<file path="config.mk">
export PLATFORM = asap7
export DESIGN_NAME = cache_arbiter
export DESIGN_NICKNAME = d
export VERILOG_FILES = /design/src/rtl/lc3b_types.sv /design/src/rtl/cache_arbiter.sv
export SDC_FILE = /design/constraint.sdc
export NUM_CORES = 1
export LEC_CHECK = 0
export BUFFER_PORTS_ARGS = -buffer_cell BUFx2_ASAP7_75t_R
export CAP_MARGIN = 20
export CORE_AREA = 2 2 21.7 21.9
export CORNER = TC
export DETAILED_ROUTE_END_ITERATION = 10
export DIE_AREA = 0 0 23.7 23.9
export SYNTH_ARGS = -nofsm -noshare
export SYNTH_HDL_FRONTEND = slang
export SYNTH_SLANG_ARGS = --single-unit
</file>
<file path="constraint.sdc">
# times in ps, capacitances in fF
create_clock -name clk -period 230 [get_ports clk]
set_clock_uncertainty 15 [all_clocks]
set_input_delay 23 -clock clk [delete_from_list [all_inputs] [get_ports clk]]
set_output_delay 23 -clock clk [all_outputs]
set_load 0.5 [all_outputs]
</file>
<file path="src/rtl/lc3b_types.sv">
// Shared LC-3b datapath types: a 16-bit word and a 128-bit cache line.
package lc3b_types;

  localparam int WORD_W = 16;
  localparam int LINE_W = 128;

  typedef logic [WORD_W-1:0] lc3b_word;
  typedef logic [LINE_W-1:0] lc3b_line;

endpackage

</file>
<file path="src/rtl/cache_arbiter.sv">
// Arbitrates one physical memory port between the I-cache and the D-cache.
// The FSM state alone records the current owner. Memory-side signals pass
// combinationally from the owning cache. Read data is broadcast to both caches;
// each cache qualifies that data with its own response signal.
module cache_arbiter
  import lc3b_types::*;
#(
  parameter bit FAIR = 1'b1
) (
  input  logic     clk,
  input  logic     rst_n,

  input  logic     icache_pmem_read,
  input  lc3b_word icache_pmem_address,
  output lc3b_line icache_pmem_rdata,
  output logic     icache_pmem_resp,

  input  logic     dcache_pmem_read,
  input  logic     dcache_pmem_write,
  input  lc3b_word dcache_pmem_address,
  input  lc3b_line dcache_pmem_wdata,
  output lc3b_line dcache_pmem_rdata,
  output logic     dcache_pmem_resp,

  output logic     pmem_read,
  output logic     pmem_write,
  output lc3b_word pmem_address,
  output lc3b_line pmem_wdata,
  input  lc3b_line pmem_rdata,
  input  logic     pmem_resp
);

  typedef enum logic [1:0] {
    IDLE    = 2'd0,
    SERVE_I = 2'd1,
    SERVE_D = 2'd2
  } state_t;

  typedef enum logic {
    OWNER_I = 1'b0,
    OWNER_D = 1'b1
  } owner_t;

  state_t state, state_next;
  owner_t last_served, last_served_next;

  logic i_req;
  logic d_req;

  assign i_req = icache_pmem_read;
  assign d_req = dcache_pmem_read | dcache_pmem_write;

  // Next-state logic. Every grant passes through IDLE. A grant from IDLE
  // updates last_served. A response or a dropped request returns the FSM to IDLE.
  always_comb begin
    state_next       = state;
    last_served_next = last_served;
    case (state)
      IDLE: begin
        if (i_req && d_req) begin
          // Under round-robin, the side that was not granted last time wins the conflict.
          if (FAIR && (last_served == OWNER_D)) begin
            state_next       = SERVE_I;
            last_served_next = OWNER_I;
          end else begin
            state_next       = SERVE_D;
            last_served_next = OWNER_D;
          end
        end else if (i_req) begin
          state_next       = SERVE_I;
          last_served_next = OWNER_I;
        end else if (d_req) begin
          state_next       = SERVE_D;
          last_served_next = OWNER_D;
        end
      end
      SERVE_I: begin
        if (pmem_resp || !i_req) state_next = IDLE;
      end
      SERVE_D: begin
        if (pmem_resp || !d_req) state_next = IDLE;
      end
      default: state_next = IDLE;
    endcase
  end

  // State and fairness registers. Reset is asynchronous, so the memory port releases immediately.
  always_ff @(posedge clk or negedge rst_n) begin
    if (!rst_n) begin
      state       <= IDLE;
      last_served <= OWNER_I;
    end else begin
      state       <= state_next;
      last_served <= last_served_next;
    end
  end

  // Output mux. The owner's signals reach memory. The response goes only to the owner.
  always_comb begin
    pmem_read        = 1'b0;
    pmem_write       = 1'b0;
    pmem_address     = '0;
    pmem_wdata       = '0;
    icache_pmem_resp = 1'b0;
    dcache_pmem_resp = 1'b0;
    case (state)
      SERVE_I: begin
        pmem_read        = icache_pmem_read;
        pmem_address     = icache_pmem_address;
        icache_pmem_resp = pmem_resp;
      end
      SERVE_D: begin
        // Read and write are passed through unchanged, even when both are set.
        pmem_read        = dcache_pmem_read;
        pmem_write       = dcache_pmem_write;
        pmem_address     = dcache_pmem_address;
        pmem_wdata       = dcache_pmem_wdata;
        dcache_pmem_resp = pmem_resp;
      end
      default: ;
    endcase
  end

  assign icache_pmem_rdata = pmem_rdata;
  assign dcache_pmem_rdata = pmem_rdata;

endmodule

</file>
==> run summary, run 1 <==
GPL Wtd Cong = 0.5658
Failing checks = negative setup slack
Fillers = 1,529
Dpl cell area = 55.97 sq um
Simple-gate portion of the synthesized area = 44.88%
RSZ-0062 raised after global routing = true
DRT Pass-1 Iters = 2
Setup CP Type = flop to output port
Max Cap Viol = 0
First-pass GRT wire length = 3066 microns
Post-synthesis register bit count = 3
WP data required = 192 ps
Diode count = 0
Worst EP arrival = 241 ps
Fmax = 3.585 GHz
XOR/XNOR Fraction of Synth Area = 0%
VDD IR max = 2.916 mV
Hold depth = 3
Worst hold path class = input pin to flop
Crit path capture type = output port
Slew Limit Fails = 0
Drt via density = 6.260
Worst-skew pair later-pin latency = 45 ps
Grt total ovfl = 0
Complex-gate fraction of the synthesized area = 6.476%
Largest net degree at the start of global routing = 28
Die extent in x = 23.70 microns
Routed len/inst = 3.585 microns
FF-to-FF Start = state[0]$_DFFE_PN0P_
Top-area cell type share of the netlist area = 39.91%
CTS tree = built
Adder-cell share of the synthesized area = 0%
Register area share after synthesis = 2.349%
Area of the multi-input gates = 25.03 sq um
Minimum clock period = 278.9 ps
Final WL = 2384 microns
YS warnings = 1
Setup slack after layout = -48.94 ps
Synthesized cell area = 48.41 sq um
I/O Pins = 698
Final Hold Fails = 0
Clk sinks = 3
H-Tree Depth = 1
Avg Cell Area, Syn = 0.1066 sq um
Die height = 23.90 microns
Clock-pin transition on the worst setup and hold timing paths = 10 ps
Hold Crit Start = icache_pmem_read
Die ar. = 566.4 sq um
Vias in the first global route = 4,163
Bufs on Longest Clock Path = 2
CTS Root Cell = BUFx4
Nets = 814
Startpoint Class = flop
Largest family of logic cells by synthesized area = buffers and inverters
FF+latch area = 1.137 sq um
Drt drc = 0
Leakage = 60.18 nW
PwrDens = 17,710 nW/um^2
Leading post-synthesis cells by cell area = BUFx2, AND3x4, AND3x1
R2R setup slack = -6 ps
WHS Endpoint = state[0]$_DFFE_PN0P_
Area grow syn2layout = 21.60%
TritonCTS Buffers = 3
Initial DRC Count = 42
Leading area contributor after synthesis = BUFx2
Post-route ant nets = 0
Gr usage total = 4.617%
# setup viols final = 149
Initial Util = 12.53%
Period utilization = 121.3%
Crit-path max FO = 22
IO Port Bufs = 313
R2R depth = 5
Netlist cell types = 21
Cell row count = 73
Status = finished, violations left
DP HPWL = 2103 microns
Worst reg2reg path endpoint = state[0]$_DFFE_PN0P_
Slew margin rel. = 82.31%
Final Cell Area = 58.86 sq um
Mapped Cells = 454
Core ar. = 386.4 sq um
Vias = 4,163
Layout cell share with drive strength beyond 1 = 88.05%
Worst slew pin tran = 56.60 ps
Smallest hold slack = 5.050 ps
## power breakdown
group / switching (mW) / internal (mW) / total, mW / leakage (nW)
Clock: 0.00884 / 0.0273 / 0.0361 / 0.426
Sequential: 0.00828 / 0.0238 / 0.0320 / 0.521
Combinational: 0.399 / 0.575 / 0.974 / 59.2
Total: 0.416 / 0.626 / 1.04 / 60.2
## cell usage after synthesis, drive strengths merged
master	instances
AND2	2
AND3	133
AND4	1
AO22	17
AOI21	2
AOI211	1
BUF	287
DFFASRHQN	3
INV	4
OA211	2
OAI21	1
TIEHI	1
## layout by cell type, fill, tap and decap left out, drive strengths merged
cell type / instances
OAI21: 1
BUF: 348
AND2: 3
AND4: 1
DFFASRHQN: 3
AND3: 133
AOI21: 2
AO22: 17
OA211: 2
AOI211: 1
TIEHI: 3
INV: 5
## cell families (layout without fill, tap and decap cells)
group	count (synthesis)	in the layout
buffers and inverters	291	353
AND/OR/NAND/NOR	136	137
flip-flops	3	3
other	1	3
AO/OA/AOI/OAI	23	23
## worst max path at each step
stage          slack (ps)                  from              end  depth (start not counted)
6_report              -49  state[1]$_DFFE_PN0P_  pmem_wdata[105]                          4
5_1_grt               -57  state[1]$_DFFE_PN0P_   pmem_wdata[62]                          4
4_1_cts               -48  state[1]$_DFFE_PN0P_   pmem_wdata[54]                          4
3_5_place_dp            2  state[1]$_DFFE_PN0P_   pmem_wdata[54]                          4
3_3_place_gp            2  state[1]$_DFFE_PN0P_   pmem_wdata[82]                          4
2_1_floorplan           9  state[1]$_DFFE_PN0P_  pmem_wdata[100]                          4
## stage by stage
step,setup WS [ps],TNS (ps),instances,util (%),power [mW]
finish,-48.94,-6261,665,15.23,1.042
global route,-57.49,-7712,665,15.23,1.101
CTS,-48.40,-6364,664,14.94,1.027
detailed placement,2.051,0,649,14.49,0.9491
global placement,2.297,0,649,14.49,0.9455
floorplan,9.258,0,456,-,0.6970
## sequential cells by signal, indices dropped and copies added, names as in the netlist
| name | cells |
|---|---|
| last_served | 1 |
| state | 2 |
## layout make-up
class | instances | area share, %
multi-input cells | 160 | 42.53
well taps | 146 | 7.233
inverters | 4 | 0.4706
repair inverters | 1 | 0.09908
tie cells | 3 | 0.2229
repair buffers | 344 | 46.87
clock buffers | 4 | 0.6440
flip-flops and latches | 3 | 1.932
## worst max-delay path, cell delays in order, from the launching register on
cell and delay (ps):
DFFASRHQNx1 77, INVx4 26, BUFx6f 35, AND3x4 33, BUFx2 18
## per-layer routing
layer  vias up  GRT usage (%)  wire (microns)
M7           -        0.07000               3
M6           4          2.796             132
M5         192          4.701             479
M4         423          4.960             495
M3         467          6.401             717
M2        1702          5.971             555
M1        1375              -               -
## repair_timing
action / 4_1_cts / 5_1_grt
hold buffers: 6 / 0
endpoints found under the setup margin: 148 / 149
gates cloned: 1 / 1
setup buffers: 4 / 0
endpoints found under the hold margin: 5 / 0
resized for setup: 22 / 42
pin swaps: 2 / 17
Note: power is estimated with default switching activity, not from simulation.
==> inputs of run 2 (changes only) <==
ABC_AREA = 1   (was unset)
CORE_AREA = 1 1 22.9 23.1   (was 2 2 21.7 21.9)
DIE_AREA = 0 0 23.9 24.1   (was 0 0 23.7 23.9)
==> run summary, run 2 <==
Status = finished, violations left
Failing checks = negative setup slack
Most used cell, CP = BUFx6f
Grt total ovfl = 0 (unchanged)
Final std cells w/o fill = 711 (+6.9%)
I/O Pins = 698 (unchanged)
Crit path capture type = output port
Fillers = 1,702 (+11%)
Vias in the first global route = 4,238 (+1.8%)
YS warnings = 1 (unchanged)
Die extent in x = 23.90 microns (+0.84%)
Setup slack after layout = -52.95 ps (-4.016 ps)
CTS tree = built
Largest Register = state
Drt via density = 6.069 (-3.1%)
Slew Limit Fails = 0 (unchanged)
Worst EP arrival = 245 ps (+4 ps)
Post-synth top flop = DFFASRHQNx1
Dpl cells = 668 (+2.9%)
Max Cap Viol = 0 (unchanged)
Biggest regs = state x2, last_served x1
Mapped Cells = 460 (+1.3%)
Most frequent cells in the layout = BUFx2, AND3x1, BUFx3
Clock-pin transition on the worst setup and hold timing paths = 9 ps (about the same)
Netlist cell types = 24 (+14%)
Critical path's largest stage delay = 72 ps (-5 ps)
Leakage = 62.61 nW (+4.0%)
DP HPWL = 1504 microns (-29%)
Final Cell Area = 57.87 sq um (-1.7%)
Initial DRC Count = 42 (unchanged)
Synthesized cell area = 40.08 sq um (-17%)
Fmax = 3.534 GHz (-1.4%)
Worst slew pin tran = 55.26 ps (-1.340 ps)
Period utilization = 123.0% (+1.7 points)
VDD IR max = 8.373 mV (+190%)
Smallest hold slack = 1.937 ps (-3.113 ps)
DRT Pass-1 Iters = 3 (+1)
Setup CP Type = flop to output port
Clk sinks = 3 (unchanged)
Post-route ant nets = 0 (unchanged)
Core ar. = 478.3 sq um (+24%)
H-Tree Depth = 1 (unchanged)
Commonest non-fill, non-tap cell in the layout = BUFx2
Minimum clock period = 283.0 ps (+4.016 ps)
Dpl cell area = 48.16 sq um (-14%)
Pwr Total = 1.395 mW (+34%)
First-pass GRT wire length = 2661 microns (-13%)
TritonCTS Buffers = 3 (unchanged)
Final Hold Fails = 0 (unchanged)
Crit-path max FO = 8 (-64%)
# setup viols final = 149 (unchanged)
Final WL = 2068 microns (-13%)
Die ar. = 576.0 sq um (+1.7%)
RSZ-0062 raised after global routing = true
CP top delay family = buffers and inverters
Drt drc = 0 (unchanged)
Top-area cell type share of the netlist area = 47.47% (+7.6 points)
Cell Chain, Critical Path = BUFx12 -> BUFx6f -> BUFx12f -> AND3x4 -> BUFx6f
Startpoint Class = flop
PwrDens = 24,110 nW/um^2 (+36%)
WP data required = 192 ps (about the same)
Final setup TNS = -6833 ps (-571.8 ps)
Slowest CP cell = DFFASRHQNx1
Count leader, synth = BUFx2
Worst hold path class = input pin to flop
Area grow syn2layout = 44.38%
Leading area contributor after synthesis = BUFx2
Gr usage total = 3.714% (-0.90 points)
Routed len/inst = 2.909 microns (-19%)
GPL Wtd Cong = 0.5649 (-0.16%)
Slew margin rel. = 82.73% (+0.42 points)
Cell row count = 81 (+11%)
Die height = 24.10 microns (+0.84%)
Bufs on Longest Clock Path = 2 (unchanged)
CTS Root Cell = BUFx8
Leading post-synthesis cells by cell area = BUFx2, AND3x1, AND3x4
Max reg flops = 2 (unchanged)
Final Util = 12.10% (-3.1 points)
Pre-CTS setup slack = -31.89 ps (-33.94 ps)
Initial Util = 8.380% (-4.1 points)
Diode count = 0 (unchanged)
IO Port Bufs = 313 (unchanged)
Worst-skew pair later-pin latency = 40 ps (-5 ps)
Vias = 4,315 (+3.7%)
Avg Cell Area, Syn = 0.08713 sq um (-18%)
Register area share after synthesis = 2.837% (+0.49 points)
Synth async-reset ratio = 100.0% (unchanged)
Largest net degree at the start of global routing = 24 (-14%)
CP bufs+invs = 4 (+1)
Layout cell share with drive strength beyond 1 = 72.68% (-15 points)
Post-synthesis register bit count = 3 (unchanged)
Nets = 844 (+3.7%)
Synth top cells by count = BUFx2, AND3x1, BUFx3
==> run 2: power breakdown <==
| part | switching, mW | internal [mW] | total [mW] |
|---|---|---|---|
| Combinational | 0.500 | 0.805 | 1.30 |
| Sequential | 0.00815 | 0.0257 | 0.0339 |
| Clock | 0.00903 | 0.0480 | 0.0570 |
| Total | 0.517 | 0.879 | 1.40 |
==> run 2: path summary, 6_finish.rpt <==
check | from | to | slack, ps | cells after the start
max in group asynchronous | rst_n | last_served$_DFFE_PN0P_ | 178 | 4
worst min-delay path | pmem_resp | state[1]$_DFFE_PN0P_ | 2 | 4
worst max register to register | state[1]$_DFFE_PN0P_ | state[1]$_DFFE_PN0P_ | -0.7 | 7
min in group asynchronous | rst_n | state[0]$_DFFE_PN0P_ | 7 | 4
worst min register to register | last_served$_DFFE_PN0P_ | last_served$_DFFE_PN0P_ | 45 | 1
worst max-delay path | state[0]$_DFFE_PN0P_ | pmem_wdata[46] | -53 | 5
==> run 2: per-layer routing <==
| metal | vias to the layer above | global-route usage, % | wire (microns) |
|---|---|---|---|
| M7 | - | 0.06775 | 5 |
| M6 | 10 | 2.925 | 120 |
| M5 | 236 | 1.403 | 210 |
| M4 | 336 | 3.745 | 504 |
| M3 | 486 | 5.626 | 650 |
| M2 | 1815 | 6.226 | 577 |
| M1 | 1432 | - | - |
==> run 2: timing repair <==
action | 4_1_cts | 5_1_grt
endpoints found under the setup margin | 148 | 149
cloned | 19 | 4
endpoints found under the hold margin | 3 | 0
pin swaps | 5 | 13
hold buffers | 3 | 0
resized for setup | 112 | 41
setup buffers | 7 | 8
==> run 2: kinds of logic (layout without fill, tap and decap cells) <==
kind of cell,Yosys count,in the layout,synth area share (%)
and+or+nand+nor,141,142,34.19
DFF,3,3,2.837
buffers and inverters,293,379,55.58
other,1,3,0.1091
AOI/OAI and AO/OA,22,22,7.275
==> run 2: layout make-up <==
| type | count | area [sq um] | share of cell area [%] |
|---|---|---|---|
| timing repair inverter | 1 | 0.07290 | 0.1260 |
| tie | 3 | 0.1312 | 0.2268 |
| multi-input combinational | 164 | 16.77 | 28.97 |
| tap | 162 | 4.724 | 8.163 |
| clock buffer | 4 | 0.5978 | 1.033 |
| timing repair buffer | 368 | 34.09 | 58.91 |
| sequential | 3 | 1.137 | 1.965 |
| inverter | 6 | 0.3499 | 0.6047 |
==> run 2: worst register-to-register path, stage delays in order (launching register included) <==
cell	delay, ps
DFFASRHQNx1	69
INVx4	23
BUFx12f	24
NAND2x2	19
BUFx3	25
NOR2x1	11
OAI21x1	12
AOI21x1	14
==> inputs of run 3 (changes only) <==
ABC_AREA = unset   (was 1)
CORE_AREA = 1 1 23.1 23.3   (was 1 1 22.9 23.1)
DIE_AREA = 0 0 24.1 24.3   (was 0 0 23.9 24.1)
==> run summary, run 3 (synthesized netlist as in run 1, its figures left out) <==
Routed wl M3 = 776 microns (+19%)
Routed M4 length = 275 microns (-45%)
PwrDens = 19,670 nW/um^2 (-18%)
Crit path capture type = output port
Worst-skew pair later-pin latency = 41 ps (about the same)
Slew margin rel. = 81.26% (-1.5 points)
Grt total ovfl = 0 (unchanged)
CTS tree = built
Final Hold Fails = 1 (+1)
Failing checks = negative hold slack, negative setup slack
DP HPWL = 1835 microns (+22%)
Status = finished, violations left
Minimum clock period = 270.2 ps (-12.78 ps)
Crit-path max FO = 30 (+22)
DRT Pass-1 Iters = 2 (-1)
Die ar. = 585.6 sq um (+1.7%)
Initial Util = 9.924% (+1.5 points)
Final Cell Area = 65.09 sq um (+12%)
CP top delay family = buffers and inverters
Gr usage total = 4.074% (+0.36 points)
Area grow syn2layout = 34.46%
RSZ-0062 raised after global routing = true
Routed len/inst = 3.276 microns (+13%)
Dpl cell area = 56.64 sq um (+18%)
GPL Wtd Cong = 0.5697 (+0.85%)
Most frequent cells in the layout = BUFx2, AND3x4, AND3x1
Nets = 823 (-2.5%)
Layout cell share with drive strength beyond 1 = 89.39% (+17 points)
Vias in the first global route = 4,263 (+0.59%)
Leakage = 72.09 nW (+15%)
Max Cap Viol = 0 (unchanged)
Clock-pin transition on the worst setup and hold timing paths = 9 ps (about the same)
First-pass GRT wire length = 2822 microns (+6.1%)
Critical path's largest stage delay = 67 ps (-5 ps)
Startpoint Class = flop
I/O Pins = 698 (unchanged)
Biggest regs = state x2, last_served x1
Cell row count = 82 (+1.2%)
Wl on M2 = 677 microns (+17%)
Setup CP Type = flop to output port
WP data required = 192 ps (about the same)
Slowest CP cell = DFFASRHQNx1
Bufs on Longest Clock Path = 2 (unchanged)
Final WL = 2267 microns (+9.6%)
Largest Register = state
Drt drc = 0 (unchanged)
Post-route ant nets = 0 (unchanged)
Pre-CTS setup slack = -7.717 ps (+24.17 ps)
Fillers = 1,850 (+8.7%)
Core ar. = 487.8 sq um (+2.0%)
Diode count = 0 (unchanged)
Slew Limit Fails = 0 (unchanged)
Worst hold path class = input pin to flop
CTS Root Cell = BUFx8
Pwr Total = 1.280 mW (-8.3%)
CP bufs+invs = 3 (-1)
Vias = 4,294 (-0.49%)
Initial DRC Count = 41 (-2.4%)
Die extent in x = 24.10 microns (+0.84%)
Smallest hold slack = -1.932 ps (-3.868 ps)
IO Port Bufs = 313 (unchanged)
Clk sinks = 3 (unchanged)
Largest net degree at the start of global routing = 45 (+88%)
Commonest non-fill, non-tap cell in the layout = BUFx2
Final Util = 13.34% (+1.2 points)
Worst slew pin tran = 59.95 ps (+4.696 ps)
Final setup TNS = -5073 ps (+1760 ps)
Cell Chain, Critical Path = BUFx6f -> BUFx12f -> AND3x1 -> BUFx3
# setup viols final = 149 (unchanged)
Worst EP arrival = 232 ps (-13 ps)
H-Tree Depth = 1 (unchanged)
Drt via density = 6.205 (+2.2%)
Max reg flops = 2 (unchanged)
Period utilization = 117.5% (-5.6 points)
TritonCTS Buffers = 3 (unchanged)
VDD IR max = 4.897 mV (-42%)
Fmax = 3.701 GHz (+4.7%)
Die height = 24.30 microns (+0.83%)
Setup slack after layout = -40.17 ps (+12.78 ps)
run 3: path summary, 6_finish.rpt:
check                                   startpoint                 endpoint  slack [ps]  depth (start not counted)
max                           state[0]$_DFFE_PN0P_           pmem_wdata[25]         -40                          4
max in group asynchronous                    rst_n     state[0]$_DFFE_PN0P_         178                          4
min in group asynchronous                    rst_n  last_served$_DFFE_PN0P_           8                          4
min reg2reg                last_served$_DFFE_PN0P_  last_served$_DFFE_PN0P_          48                          1
max reg2reg                   state[0]$_DFFE_PN0P_     state[0]$_DFFE_PN0P_          -8                          5
min                              dcache_pmem_write     state[1]$_DFFE_PN0P_          -2                          3
run 3: what timing repair did:
item	4_1_cts	5_1_grt
setup buffers	10	1
cloned	6	6
gates resized for setup	67	71
setup endpoints to repair	148	149
hold buffers	5	0
endpoints found under the hold margin	5	0
pin swaps	13	27
run 3: worst register-to-register path: stages (launching register included):
cell and delay, ps:
DFFASRHQNx1 67, BUFx6f 31, BUFx3 28, OA211x2 39, AOI21x1 13, AND3x2 29
run 3: layout make-up:
cell class | count | area [sq um] | share of cell area (%)
clock buffer | 4 | 0.5978 | 0.9185
inverter | 4 | 0.3353 | 0.5152
sequential | 3 | 1.137 | 1.747
timing repair buffer | 350 | 32.34 | 49.69
timing repair inverter | 2 | 0.2187 | 0.3360
tap | 164 | 4.782 | 7.348
multi-input combinational | 162 | 25.54 | 39.25
tie | 3 | 0.1312 | 0.2016
run 3: report_power, final:
group	total (mW)	switching (mW)	internal [mW]
registers	0.0295	0.00579	0.0238
clock network	0.0577	0.00971	0.0480
logic	1.19	0.456	0.737
run 3: metrics by stage:
step | cells | hold WS, ps
3_5_place_dp | 662 | 2.564
4_1_cts | 687 | 0.1876
2_1_floorplan | 456 | -13.16
3_3_place_gp | 662 | 2.123
5_1_grt | 692 | 4.191
6_report | 692 | -1.932
run 3: metal layers:
metal  part of all wire (%)  global-route usage (%)
M6                      6.2                   2.809
M2                       30                   6.850
M7                        0                       0
M5                       17                   3.913
M4                       12                   2.297
M3                       34                   5.981
